===== src/rtl/scan_sel_gen_pkg.sv =====
// rtl/scan_sel_gen_pkg.sv - shared state encoding and select helpers for the digit scanner
package scan_sel_gen_pkg;

  localparam int NDIG = 8;
  localparam logic [NDIG-1:0] SEL_NONE = 8'hFF;

  typedef enum logic [1:0] {
    ST_IDLE   = 2'd0,
    ST_ACTIVE = 2'd1,
    ST_BLANK  = 2'd2
  } scan_state_t;

  // Active-low one-hot select for a digit index.
  function automatic logic [NDIG-1:0] sel_of(input logic [2:0] idx);
    return ~(NDIG'(1) << idx);
  endfunction

endpackage


===== src/rtl/scan_next_idx.sv =====
// rtl/scan_next_idx.sv - finds the next unmasked digit strictly after idx, searching upward mod 8
module scan_next_idx
  import scan_sel_gen_pkg::*;
(
  input  logic [2:0]      i_idx,
  input  logic [NDIG-1:0] i_mask,
  output logic [2:0]      o_next,
  output logic            o_wrap,
  output logic            o_none_left
);

  logic [2:0] w_next;

  // Scan from the farthest candidate inward so the nearest unmasked one wins;
  // offset 8 folds back onto idx itself, covering the single-digit case.
  always_comb begin
    logic [2:0] w_cand;
    w_next = i_idx;
    w_cand = i_idx;
    for (int k = NDIG; k >= 1; k--) begin
      w_cand = i_idx + 3'(k);
      if (!i_mask[w_cand]) begin
        w_next = w_cand;
      end
    end
  end

  assign o_next      = w_next;
  assign o_wrap      = (w_next <= i_idx);
  assign o_none_left = &i_mask;

endmodule


===== src/rtl/scan_sel_gen.sv =====
// rtl/scan_sel_gen.sv - rotating active-low digit select with dwell and blanking intervals
module scan_sel_gen
  import scan_sel_gen_pkg::*;
#(
  parameter int DIV       = 50000,
  parameter int BLANK_CYC = 4
) (
  input  logic            i_clk,
  input  logic            i_rst,
  input  logic            i_run,
  input  logic [NDIG-1:0] i_mask,
  output logic [NDIG-1:0] o_sel,
  output logic            o_en,
  output logic [2:0]      o_idx,
  output logic            o_frame_done
);

  localparam int CNT_MAX = (DIV > BLANK_CYC) ? DIV : BLANK_CYC;
  localparam int CW      = $clog2(CNT_MAX + 1);
  localparam logic [CW-1:0] DWELL_LAST = CW'(DIV - 1);
  localparam logic [CW-1:0] BLANK_LAST = CW'((BLANK_CYC > 0) ? BLANK_CYC - 1 : 0);

  scan_state_t     r_state, w_state_nxt;
  logic [CW-1:0]   r_cnt, w_cnt_nxt;
  logic [NDIG-1:0] r_sel, w_sel_nxt;
  logic            r_en, w_en_nxt;
  logic [2:0]      r_idx, w_idx_nxt;
  logic            r_fd, w_fd_nxt;

  logic [2:0] w_search_idx;
  logic [2:0] w_next;
  logic       w_wrap;
  logic       w_none_left;
  logic       w_advance;

  // From IDLE, searching after index 7 yields the lowest unmasked digit.
  assign w_search_idx = (r_state == ST_IDLE) ? 3'd7 : r_idx;

  scan_next_idx u_next (
    .i_idx       (w_search_idx),
    .i_mask      (i_mask),
    .o_next      (w_next),
    .o_wrap      (w_wrap),
    .o_none_left (w_none_left)
  );

  always_comb begin
    w_state_nxt = r_state;
    w_cnt_nxt   = r_cnt;
    w_sel_nxt   = SEL_NONE;
    w_en_nxt    = 1'b0;
    w_idx_nxt   = r_idx;
    w_fd_nxt    = 1'b0;
    w_advance   = 1'b0;

    if (!i_run) begin
      w_state_nxt = ST_IDLE;
      w_cnt_nxt   = '0;
    end else begin
      case (r_state)
        ST_IDLE: begin
          if (!w_none_left) begin
            w_state_nxt = ST_ACTIVE;
            w_cnt_nxt   = '0;
            w_idx_nxt   = w_next;
            w_sel_nxt   = sel_of(w_next);
            w_en_nxt    = 1'b1;
          end
        end
        ST_ACTIVE: begin
          if (r_cnt == DWELL_LAST) begin
            w_cnt_nxt = '0;
            if (BLANK_CYC > 0) begin
              w_state_nxt = ST_BLANK;
            end else begin
              w_advance = 1'b1;
            end
          end else begin
            w_cnt_nxt = r_cnt + CW'(1);
            w_sel_nxt = sel_of(r_idx);
            w_en_nxt  = 1'b1;
          end
        end
        ST_BLANK: begin
          if (r_cnt == BLANK_LAST) begin
            w_cnt_nxt = '0;
            w_advance = 1'b1;
          end else begin
            w_cnt_nxt = r_cnt + CW'(1);
          end
        end
        default: begin
          w_state_nxt = ST_IDLE;
          w_cnt_nxt   = '0;
        end
      endcase

      // Mask is only consulted here, so mid-dwell changes never cut a dwell short.
      if (w_advance) begin
        if (w_none_left) begin
          w_state_nxt = ST_IDLE;
        end else begin
          w_state_nxt = ST_ACTIVE;
          w_idx_nxt   = w_next;
          w_sel_nxt   = sel_of(w_next);
          w_en_nxt    = 1'b1;
          w_fd_nxt    = w_wrap;
        end
      end
    end
  end

  always_ff @(posedge i_clk) begin
    if (i_rst) begin
      r_state <= ST_IDLE;
      r_cnt   <= '0;
      r_sel   <= SEL_NONE;
      r_en    <= 1'b0;
      r_idx   <= '0;
      r_fd    <= 1'b0;
    end else begin
      r_state <= w_state_nxt;
      r_cnt   <= w_cnt_nxt;
      r_sel   <= w_sel_nxt;
      r_en    <= w_en_nxt;
      r_idx   <= w_idx_nxt;
      r_fd    <= w_fd_nxt;
    end
  end

  assign o_sel        = r_sel;
  assign o_en         = r_en;
  assign o_idx        = r_idx;
  assign o_frame_done = r_fd;

endmodule


===== config.mk =====
export PLATFORM = ihp-sg13g2
export DESIGN_NAME = scan_sel_gen
export DESIGN_NICKNAME = d
export VERILOG_FILES = /design/src/rtl/scan_sel_gen_pkg.sv /design/src/rtl/scan_next_idx.sv /design/src/rtl/scan_sel_gen.sv
export SDC_FILE = /design/constraint.sdc
export NUM_CORES = 1
export LEC_CHECK = 0
export BUFFER_PORTS_ARGS = -buffer_cell sg13g2_buf_2
export CAP_MARGIN = 20
export CORE_MARGIN = 24
export CORE_UTILIZATION = 40
export CTS_CLUSTER_DIAMETER = 60
export CTS_CLUSTER_SIZE = 7
export DETAILED_ROUTE_END_ITERATION = 8
export PLACE_DENSITY_LB_ADDON = 0.12
export SYNTH_ARGS = -nofsm -noshare
export SYNTH_HDL_FRONTEND = slang
export SYNTH_SLANG_ARGS = --single-unit

===== constraint.sdc =====
create_clock -name i_clk -period 2.4 [get_ports i_clk]
set_input_delay 0.48 -clock i_clk [delete_from_list [all_inputs] [get_ports i_clk]]
set_output_delay 0.48 -clock i_clk [all_outputs]
set_load 0.02 [all_outputs]

==> flow_summary.yaml, run 1 <==
timing:
  finalMaxSlewViolations: 0
  timing.setup.tns_ns: 0
  timing.final.crit_share_pct: 90.1
  finalWorstSetupSlack_ns: 0.238
  min_period_ns: 2.16
  worst_slew_margin_rel_pct: 85.8
  achievable-frequency_ghz: 0.462
  tightest_slew_ns: 0.355
  finalHoldViolCount: 0
  fin_skew_ns: 0.00442
  max_fanout_violation_count: 0
  setup_viol: 0
  rsz0062_at_grt: "no"
clocking:
  insertion_delay_ns: 0.22
  post-cts-setup-buffers: 0
  clock-root-buffer: "sg13g2_buf_4"
  cts_buffers: 9
  tritoncts: "done"
  clock_tree.buffer_depth: 2
  cts_resized: 0
  clock_pin_transition_on_the_worst_setup_and_hold_timing_paths_ns: 0.04
  hold_buffers: 0
  clock-sinks: 31
  htree_num_levels: 3
global_route:
  grt_pass1_vias: 2640
  grt_antenna_before_repair: 0
  grt_first_pass_wirelength_um: 16000
  largest_net_degree_at_the_start_of_global_routing: 9
  global_route.usage.total_pct: 5.78
  gr-total-overflow: 0
setup_path:
  critical_path_peak_fanout: 8
  ff2ff_setup_slack_ns: 0.24
  worst-endpoint-required_ns: 2.49
  setup.worst_path.start: "o_idx[1]"
  timing.critical_path.to_type: "flip-flop"
  r2r_start: "o_idx[1]"
  worstSetupPathType: "flip-flop to flip-flop"
  startpoint_type: "flip-flop"
  critPathArrivalTime_ns: 2.25
finish:
  seqCellArea_um2: 1520
  fin_cells: 419
  antenna-diode-count: 0
  final_layout_size_suffix_gt1_share_pct: 9.31
  finalNetCount: 431
  syn_to_final_growth_pct: 12.1
  fill_cells: 695
  multiInputGateArea_um2: 2870
yosys:
  synthDistinctLibCells: 34
  yosys_register_bits: 31
  postSynth.topFlopCell: "sg13g2_dfrbpq_1"
  synth.area.top_cells: "sg13g2_dfrbpq_1, sg13g2_nor2_1, sg13g2_nand2_1"
  yosys.cell_count.top_type: "sg13g2_nor2_1"
  netlist_area_um2: 4640
  synth_largest_type_area_fraction_pct: 32.7
  synth.avg_cell_area_um2: 13.4
  yosys_warnings: 1
  netlist_instances: 347
  synth_top_cells_by_count: "sg13g2_nor2_1, sg13g2_nand2_1, sg13g2_dfrbpq_1"
  synth_seq_area_share_pct: 32.7
  synth_largest_area_cell: "sg13g2_dfrbpq_1"
route:
  vias: 2651
  post_route_wl_um: 9850
  metal4_length_um: 340
  firstDrtPassIters: 6
  route.detailed.drc: 0
  final_antenna_net_count: 0
  route.detailed.wl_per_inst_um: 23.5
  dr_wl_metal3_um: 4620
  wl_metal2_um: 4860
  avgViaCountPerCell: 6.33
  drt_first_iter_violations: 273
job:
  drv.max_cap_violation_count: 0
placement:
  numPlacedInstances: 409
  io_buffers: 23
  dp_worst_setup_slack_ns: 0.221
  place_hpwl_um: 8090
  place_congestion: 0.501
floorplan:
  start_util_pct: 42.3
  core_region_area_um2: 11000
  ios: 24
  placementRows: 27
  design.die.area_um2: 24300
  die_x_um: 156
  num_tap_cells: 0
  die_h_um: 156
pwr:
  max-vdd-ir-drop_uv: 2260
  design_power_total_w: 0.00124
  power.density_nw_per_um2: 237
  total_leakage_power_nw: 373
min_path:
  worstHoldStart: "r_cnt[10]"
  min_path_type: "flip-flop to flip-flop"
outcome:
  outcome: "finished, final reports clean"
-- logic make-up (layout without fill, tap and decap cells) --
group	Yosys count	after routing	share of synthesized area [%]
flops	31	31	32.7
compound gates	73	73	16.4
simple gates	184	184	35.4
mux	11	11	4.30
xor+xnor	18	18	5.63
other cells	1	31	0.156
buf+inv	29	71	5.39
-- per-stage QoR --
stage / util (%) / hold WS (ns) / cell area [um^2]
5_1_grt: 47.5 / 0.362 / 5210
3_5_place_dp: 46.2 / 0.318 / 5070
6_report: 47.5 / 0.323 / 5210
2_1_floorplan: - / 0.290 / 4860
4_1_cts: 47.5 / 0.330 / 5210
3_3_place_gp: 46.2 / 0.315 / 5070
-- final timing paths --
| check | endpoint | cells after the start |
|---|---|---|
| max reg2reg | o_sel[7] | 11 |
| min reg2reg | r_cnt[10] | 2 |
| max | o_sel[7] | 11 |
| min | r_cnt[10] | 2 |
-- critical path: stages (launching register included) --
cell             delay (ns)
sg13g2_dfrbpq_1        0.22
sg13g2_buf_2           0.14
sg13g2_buf_1           0.17
sg13g2_or2_1           0.13
sg13g2_nor2_1          0.07
sg13g2_a22oi_1         0.24
sg13g2_and3_1          0.18
sg13g2_a221oi_1        0.12
sg13g2_or3_1           0.20
sg13g2_a221oi_1        0.24
sg13g2_and4_2          0.26
sg13g2_a22oi_1         0.06
-- final cells by class --
cell class | count | share of cell area [%]
repair buffers | 45 | 7.11
clock inverters | 1 | 0.105
flip-flops and latches | 31 | 29.2
tie cells | 31 | 4.32
inverters | 16 | 1.71
clock buffers | 9 | 2.51
multi-input cells | 286 | 55.1
-- registers in the layout, indices dropped and copies added (netlist names) --
signal	flops
o_en	1
o_sel	8
o_frame_done	1
r_cnt	16
o_idx	3
r_state	2
-- per-layer routing --
| metal | up-vias | global-route usage (%) | share of wire [%] |
|---|---|---|---|
| Metal2 | 1221 | 13.7 | 49 |
| Metal4 | 2 | 0 | 3.5 |
| Metal3 | 54 | 9.82 | 47 |
| Metal1 | 1374 | - | - |
| Metal5 | - | 0 | 0.29 |
-- report_power, final --
part | switching, W | internal (W)
Clock | 0.000121 | 0.000138
Combinational | 0.000172 | 0.000103
Sequential | 0.00000555 | 0.000696
-- cell usage in the layout (no fill, tap or decap) --
cell type / count
sg13g2_nor3_1: 17
sg13g2_and4_1: 4
sg13g2_or3_1: 2
sg13g2_xnor2_1: 7
sg13g2_nor4_1: 5
sg13g2_and2_1: 11
sg13g2_buf_1: 21
sg13g2_tiehi: 31
sg13g2_mux2_1: 11
sg13g2_dfrbpq_1: 31
sg13g2_nand3_1: 21
sg13g2_a22oi_1: 19
sg13g2_buf_2: 24
sg13g2_or4_1: 1
sg13g2_nand3b_1: 3
sg13g2_a221oi_1: 9
sg13g2_nor2b_2: 2
sg13g2_nand4_1: 8
sg13g2_nor2_2: 2
sg13g2_o21ai_1: 15
sg13g2_nor2b_1: 6
sg13g2_or2_1: 13
sg13g2_nor2_1: 38
sg13g2_inv_2: 1
sg13g2_and3_1: 5
sg13g2_xor2_1: 11
sg13g2_a21oi_1: 25
sg13g2_and4_2: 1
sg13g2_buf_4: 9
sg13g2_nand2_1: 34
sg13g2_a21o_1: 5
sg13g2_inv_1: 16
sg13g2_nand2b_1: 11
No activity file was read; power rests on OpenSTA's default activity.
==> run 2: changes to the inputs <==
--- a/config.mk
+++ b/config.mk
@@ -6,4 +6,5 @@
 export NUM_CORES = 1
 export LEC_CHECK = 0
+export ABC_CLOCK_PERIOD_IN_PS = 2600
 export BUFFER_PORTS_ARGS = -buffer_cell sg13g2_buf_2
 export CAP_MARGIN = 20
==> constraint.sdc (replaced) <==
create_clock -name i_clk -period 2.6 [get_ports i_clk]
set_input_delay 0.52 -clock i_clk [delete_from_list [all_inputs] [get_ports i_clk]]
set_output_delay 0.52 -clock i_clk [all_outputs]
set_load 0.005 [all_outputs]
==> run 2 against run 1 <==
  * Utilization decreased by 0.45 points
  * Clock skew increased by 0.0015 ns
  * Power decreased by 8.5%
  * Critical path depth decreased by 1
  * Die area unchanged
  * Final area decreased by 0.94%
  * Sequential power decreased by 7.4%
  * Hold slack improved by 0.0080 ns
  * Sequential share of layout area increased by 0.28 points
  * Maximum frequency decreased by 3.6%
  * Worst setup slack improved by 0.12 ns
==> flow_summary.yaml, run 2 (synthesis gave the netlist of run 1 again) <==
route:
  post_route_wl_um: 9920
  final_antenna_net_count: 0
  avgViaCountPerCell: 6.38
  route.detailed.drc: 0
  drt_first_iter_violations: 218
  vias: 2628
  firstDrtPassIters: 4
  route.detailed.wl_per_inst_um: 24.1
setup_path:
  timing.critical_path.to_type: "flip-flop"
  startpoint_type: "flip-flop"
  worst-endpoint-required_ns: 2.69
  critical_path_peak_fanout: 8
  r2r_start: "r_state[1]"
  critPathArrivalTime_ns: 2.33
  setup.worst_path.start: "r_state[1]"
  worstSetupPathType: "flip-flop to flip-flop"
timing:
  fin_skew_ns: 0.00590
  timing.setup.tns_ns: 0
  worst_slew_margin_rel_pct: 85.4
  rsz0062_at_grt: "no"
  finalMaxSlewViolations: 0
  finalWorstSetupSlack_ns: 0.357
  tightest_slew_ns: 0.365
  setup_viol: 0
  finalHoldViolCount: 0
  timing.final.crit_share_pct: 86.3
  achievable-frequency_ghz: 0.446
  min_period_ns: 2.24
  max_fanout_violation_count: 0
finish:
  layout.cells.most_common_list: "sg13g2_nor2_1, sg13g2_nand2_1, sg13g2_dfrbpq_1, sg13g2_tiehi"
  syn_to_final_growth_pct: 11.1
  multiInputGateArea_um2: 2870
  final_layout_size_suffix_gt1_share_pct: 9.71
  largest_register_ff_count: 16
  antenna-diode-count: 0
  seqCellArea_um2: 1520
  top_register: "r_cnt"
  finalNetCount: 424
  layout_commonest_cell: "sg13g2_nor2_1"
  fill_cells: 690
floorplan:
  die_h_um: 156
  core_region_area_um2: 11000
  start_util_pct: 42.3
  design.die.area_um2: 24300
  placementRows: 27
  ios: 24
  num_tap_cells: 0
  die_x_um: 156
clocking:
  cts_resized: 0
  clock_tree.buffer_depth: 2
  post-cts-setup-buffers: 0
  clock-root-buffer: "sg13g2_buf_4"
  insertion_delay_ns: 0.22
  cts_buffers: 9
  clock_pin_transition_on_the_worst_setup_and_hold_timing_paths_ns: 0.04
  tritoncts: "done"
  htree_num_levels: 3
  clock-sinks: 31
  hold_buffers: 0
job:
  drv.max_cap_violation_count: 0
placement:
  place_hpwl_um: 8040
  dp_worst_setup_slack_ns: 0.354
  place_congestion: 0.496
  io_buffers: 23
global_route:
  grt_antenna_before_repair: 0
  global_route.usage.total_pct: 5.86
  largest_net_degree_at_the_start_of_global_routing: 9
  grt_first_pass_wirelength_um: 15900
  gr-total-overflow: 0
  grt_pass1_vias: 2603
pwr:
  power.density_nw_per_um2: 219
  max-vdd-ir-drop_uv: 1440
  design_power_total_w: 0.00113
  total_leakage_power_nw: 377
outcome:
  outcome: "finished, final reports clean"
min_path:
  worstHoldStart: "r_cnt[10]"
  min_path_type: "flip-flop to flip-flop"
run 2: power by group:
group	switching (W)	internal (W)	total (W)
clock	0.000112	0.000127	0.000240
combinational	0.000148	0.0000921	0.000241
sequential	0.00000731	0.000643	0.000650
total	0.000268	0.000862	0.00113
run 2: area by class of cell:
| class | instances | area share, % |
|---|---|---|
| multi-input combinational | 286 | 55.6 |
| sequential | 31 | 29.4 |
| timing repair buffer | 38 | 6.23 |
| tie | 31 | 4.36 |
| clock buffer | 9 | 2.53 |
| inverter | 16 | 1.72 |
| clock inverter | 1 | 0.106 |
run 2: worst max-delay path, cell delays in order, from the launching register on:
cell and delay (ns):
sg13g2_dfrbpq_1 0.28, sg13g2_nor2_2 0.13, sg13g2_buf_1 0.17, sg13g2_o21ai_1 0.19, sg13g2_nand4_1 0.29, sg13g2_and2_1 0.17
sg13g2_and4_1 0.12, sg13g2_or3_1 0.18, sg13g2_a221oi_1 0.24, sg13g2_and4_2 0.27, sg13g2_a22oi_1 0.07
run 2: routing by layer:
layer | track usage [%] | vias to the layer above | wire [um]
Metal5 | 0 | - | 0
Metal4 | 0.0189 | 0 | 375
Metal3 | 10.4 | 70 | 4770
Metal2 | 13.3 | 1200 | 4770
Metal1 | - | 1358 | -
run 2: worst paths after layout:
kind	end	slack, ns	cells past startpoint
max	o_sel[5]	0.36	10
min	r_cnt[10]	0.33	2
max reg2reg	o_sel[5]	0.36	10
min reg2reg	r_cnt[10]	0.33	2
run 2: through the flow:
stage	utilization (%)	instance area (um^2)	instances	hold slack [ns]
finish	47.0	5160	412	0.331
global route	47.0	5160	412	0.375
CTS	47.0	5160	412	0.331
detailed placement	45.8	5020	402	0.318
global placement	45.8	5020	402	0.316
floorplan	-	4860	377	0.290
==> run 3: changes to the inputs <==
- GPL_TIMING_DRIVEN: unset -> 0
==> run 3 against run 2 <==
  * Worst setup slack worse by 0.15 ns
  * Wire length up 2.7%
  * Largest cell class unchanged
  * Largest power group unchanged
  * Critical endpoint is now o_sel[7]
  * Flip-flop and latch count unchanged
==> flow_summary.yaml, run 3 (synthesis gave the netlist of run 1 again) <==
outcome:
  outcome: "finished, final reports clean"
timing:
  worst_slew_margin_rel_pct: 84.4
  timing.setup.tns_ns: 0
  setup_viol: 0
  max_fanout_violation_count: 0
  min_period_ns: 2.40
  finalMaxSlewViolations: 0
  rsz0062_at_grt: "no"
  fin_skew_ns: 0.00310
  timing.final.crit_share_pct: 92.1
  achievable-frequency_ghz: 0.418
  tightest_slew_ns: 0.392
  finalHoldViolCount: 0
global_route:
  grt_antenna_before_repair: 0
  grt_first_pass_wirelength_um: 16600
  grt_pass1_vias: 2673
  gr-total-overflow: 0
  global_route.usage.total_pct: 6.01
  largest_net_degree_at_the_start_of_global_routing: 9
min_path:
  hold_path_depth: 2
  timing.hold.worst_endpoint: "r_cnt[10]"
  worstHoldStart: "r_cnt[10]"
  min_path_type: "flip-flop to flip-flop"
setup_path:
  worst-endpoint-required_ns: 2.69
  timing.critical_path.to_type: "flip-flop"
  critical_path_peak_fanout: 8
  count_of_cells_along_the_worst_register_to_register_path: 12
  r2r_start: "o_idx[1]"
  ff2ff_setup_slack_ns: 0.20
  rr_endpoint: "o_sel[7]"
  startpoint_type: "flip-flop"
  worstSetupPathType: "flip-flop to flip-flop"
  critPathArrivalTime_ns: 2.48
clocking:
  post-cts-setup-buffers: 0
  clock-sinks: 31
  tritoncts: "done"
  hold_buffers: 0
  cts_buffers: 9
  clock_tree.buffer_depth: 2
  clock_pin_transition_on_the_worst_setup_and_hold_timing_paths_ns: 0.04
  cts_resized: 0
  clock-root-buffer: "sg13g2_buf_4"
  insertion_delay_ns: 0.22
  htree_num_levels: 3
floorplan:
  die_h_um: 156
  design.die.area_um2: 24300
  start_util_pct: 42.3
  placementRows: 27
  die_x_um: 156
  num_tap_cells: 0
  ios: 24
  core_region_area_um2: 11000
finish:
  finalNetCount: 435
  layout.cells.most_common_list: "sg13g2_nor2_1, sg13g2_nand2_1, sg13g2_dfrbpq_1, sg13g2_tiehi, sg13g2_buf_2"
  largest_register_ff_count: 16
  antenna-diode-count: 0
  post-route-util_pct: 48.3
  fill_cells: 700
  syn_to_final_growth_pct: 14.2
  top_register: "r_cnt"
  design_area_um2: 5300
  final_layout_size_suffix_gt1_share_pct: 11.3
  fin_cells: 423
  layout_commonest_cell: "sg13g2_nor2_1"
placement:
  place_congestion: 0.496
  post_placement_cell_area_um2: 5150
  numPlacedInstances: 411
  place_hpwl_um: 8220
  io_buffers: 23
route:
  metal4_length_um: 422
  wl_metal2_um: 4960
  final_antenna_net_count: 0
  drt_first_iter_violations: 222
  avgViaCountPerCell: 6.31
  post_route_wl_um: 10200
  vias: 2670
  route.detailed.drc: 0
  dr_wl_metal3_um: 4810
  route.detailed.wl_per_inst_um: 24.1
  firstDrtPassIters: 4
pwr:
  max-vdd-ir-drop_uv: 2210
  total_leakage_power_nw: 367
  power.density_nw_per_um2: 214
job:
  drv.max_cap_violation_count: 0
[run 3: cell count changes in the layout (fill, tap and decap cells not counted), sizes merged]
cell,delta
buf,+11
[run 3: worst max-delay path by stage]
stage          cells after the start      start       end  slack, ns
2_1_floorplan                      9  i_mask[6]  o_sel[5]       0.73
3_3_place_gp                      10  i_mask[6]  o_sel[5]       0.24
3_5_place_dp                      12   o_idx[1]  o_sel[1]       0.20
4_1_cts                           12   o_idx[1]  o_sel[1]       0.19
5_1_grt                           12   o_idx[1]  o_sel[1]       0.02
6_report                          12   o_idx[1]  o_sel[7]       0.20
[run 3: routing by layer]
metal | track usage (%) | vias to the layer above | share of wire, %
Metal3 | 10.2 | 72 | 47
Metal1 | - | 1378 | -
Metal4 | 0.132 | 0 | 4.1
Metal2 | 14.2 | 1220 | 49
Metal5 | 0 | - | 0
[run 3: cell type report]
type	instances	area, um^2	share of cell area, %
Clock inverter	1	5.44	0.103
Inverter	16	88.9	1.68
Sequential cell	31	1520	28.6
Buffer	13	161	3.04
Timing Repair Buffer	36	305	5.75
Clock buffer	9	131	2.46
Tie cell	31	225	4.24
Multi-Input combinational cell	286	2870	54.1
[run 3: power by group]
group / internal (W) / total [W] / switching [W]
Clock: 0.000127 / 0.000231 / 0.000103
Combinational: 0.000102 / 0.000258 / 0.000156
Sequential: 0.000643 / 0.000648 / 0.00000524
[run 3: critical path, stage by stage, from the launching register on]
cell and delay (ns):
sg13g2_dfrbpq_1 0.25, sg13g2_buf_8 0.11, sg13g2_buf_1 0.20, sg13g2_buf_8 0.14
sg13g2_buf_1 0.20, sg13g2_xor2_1 0.18, sg13g2_and2_1 0.16, sg13g2_mux2_1 0.22
sg13g2_a21oi_1 0.17, sg13g2_nor2_1 0.07, sg13g2_a221oi_1 0.22, sg13g2_and4_2 0.27
sg13g2_a22oi_1 0.07
[run 3: per-stage QoR]
| step | hold WS [ns] | total power (W) | setup WS [ns] |
|---|---|---|---|
| detailed placement | 0.316 | 0.000905 | 0.204 |
| global placement | 0.307 | 0.000900 | 0.241 |
| floorplan | 0.290 | 0.000833 | 0.732 |
| finish | 0.325 | 0.00114 | 0.205 |
| global route | 0.351 | 0.00120 | 0.0188 |
| CTS | 0.327 | 0.00114 | 0.187 |
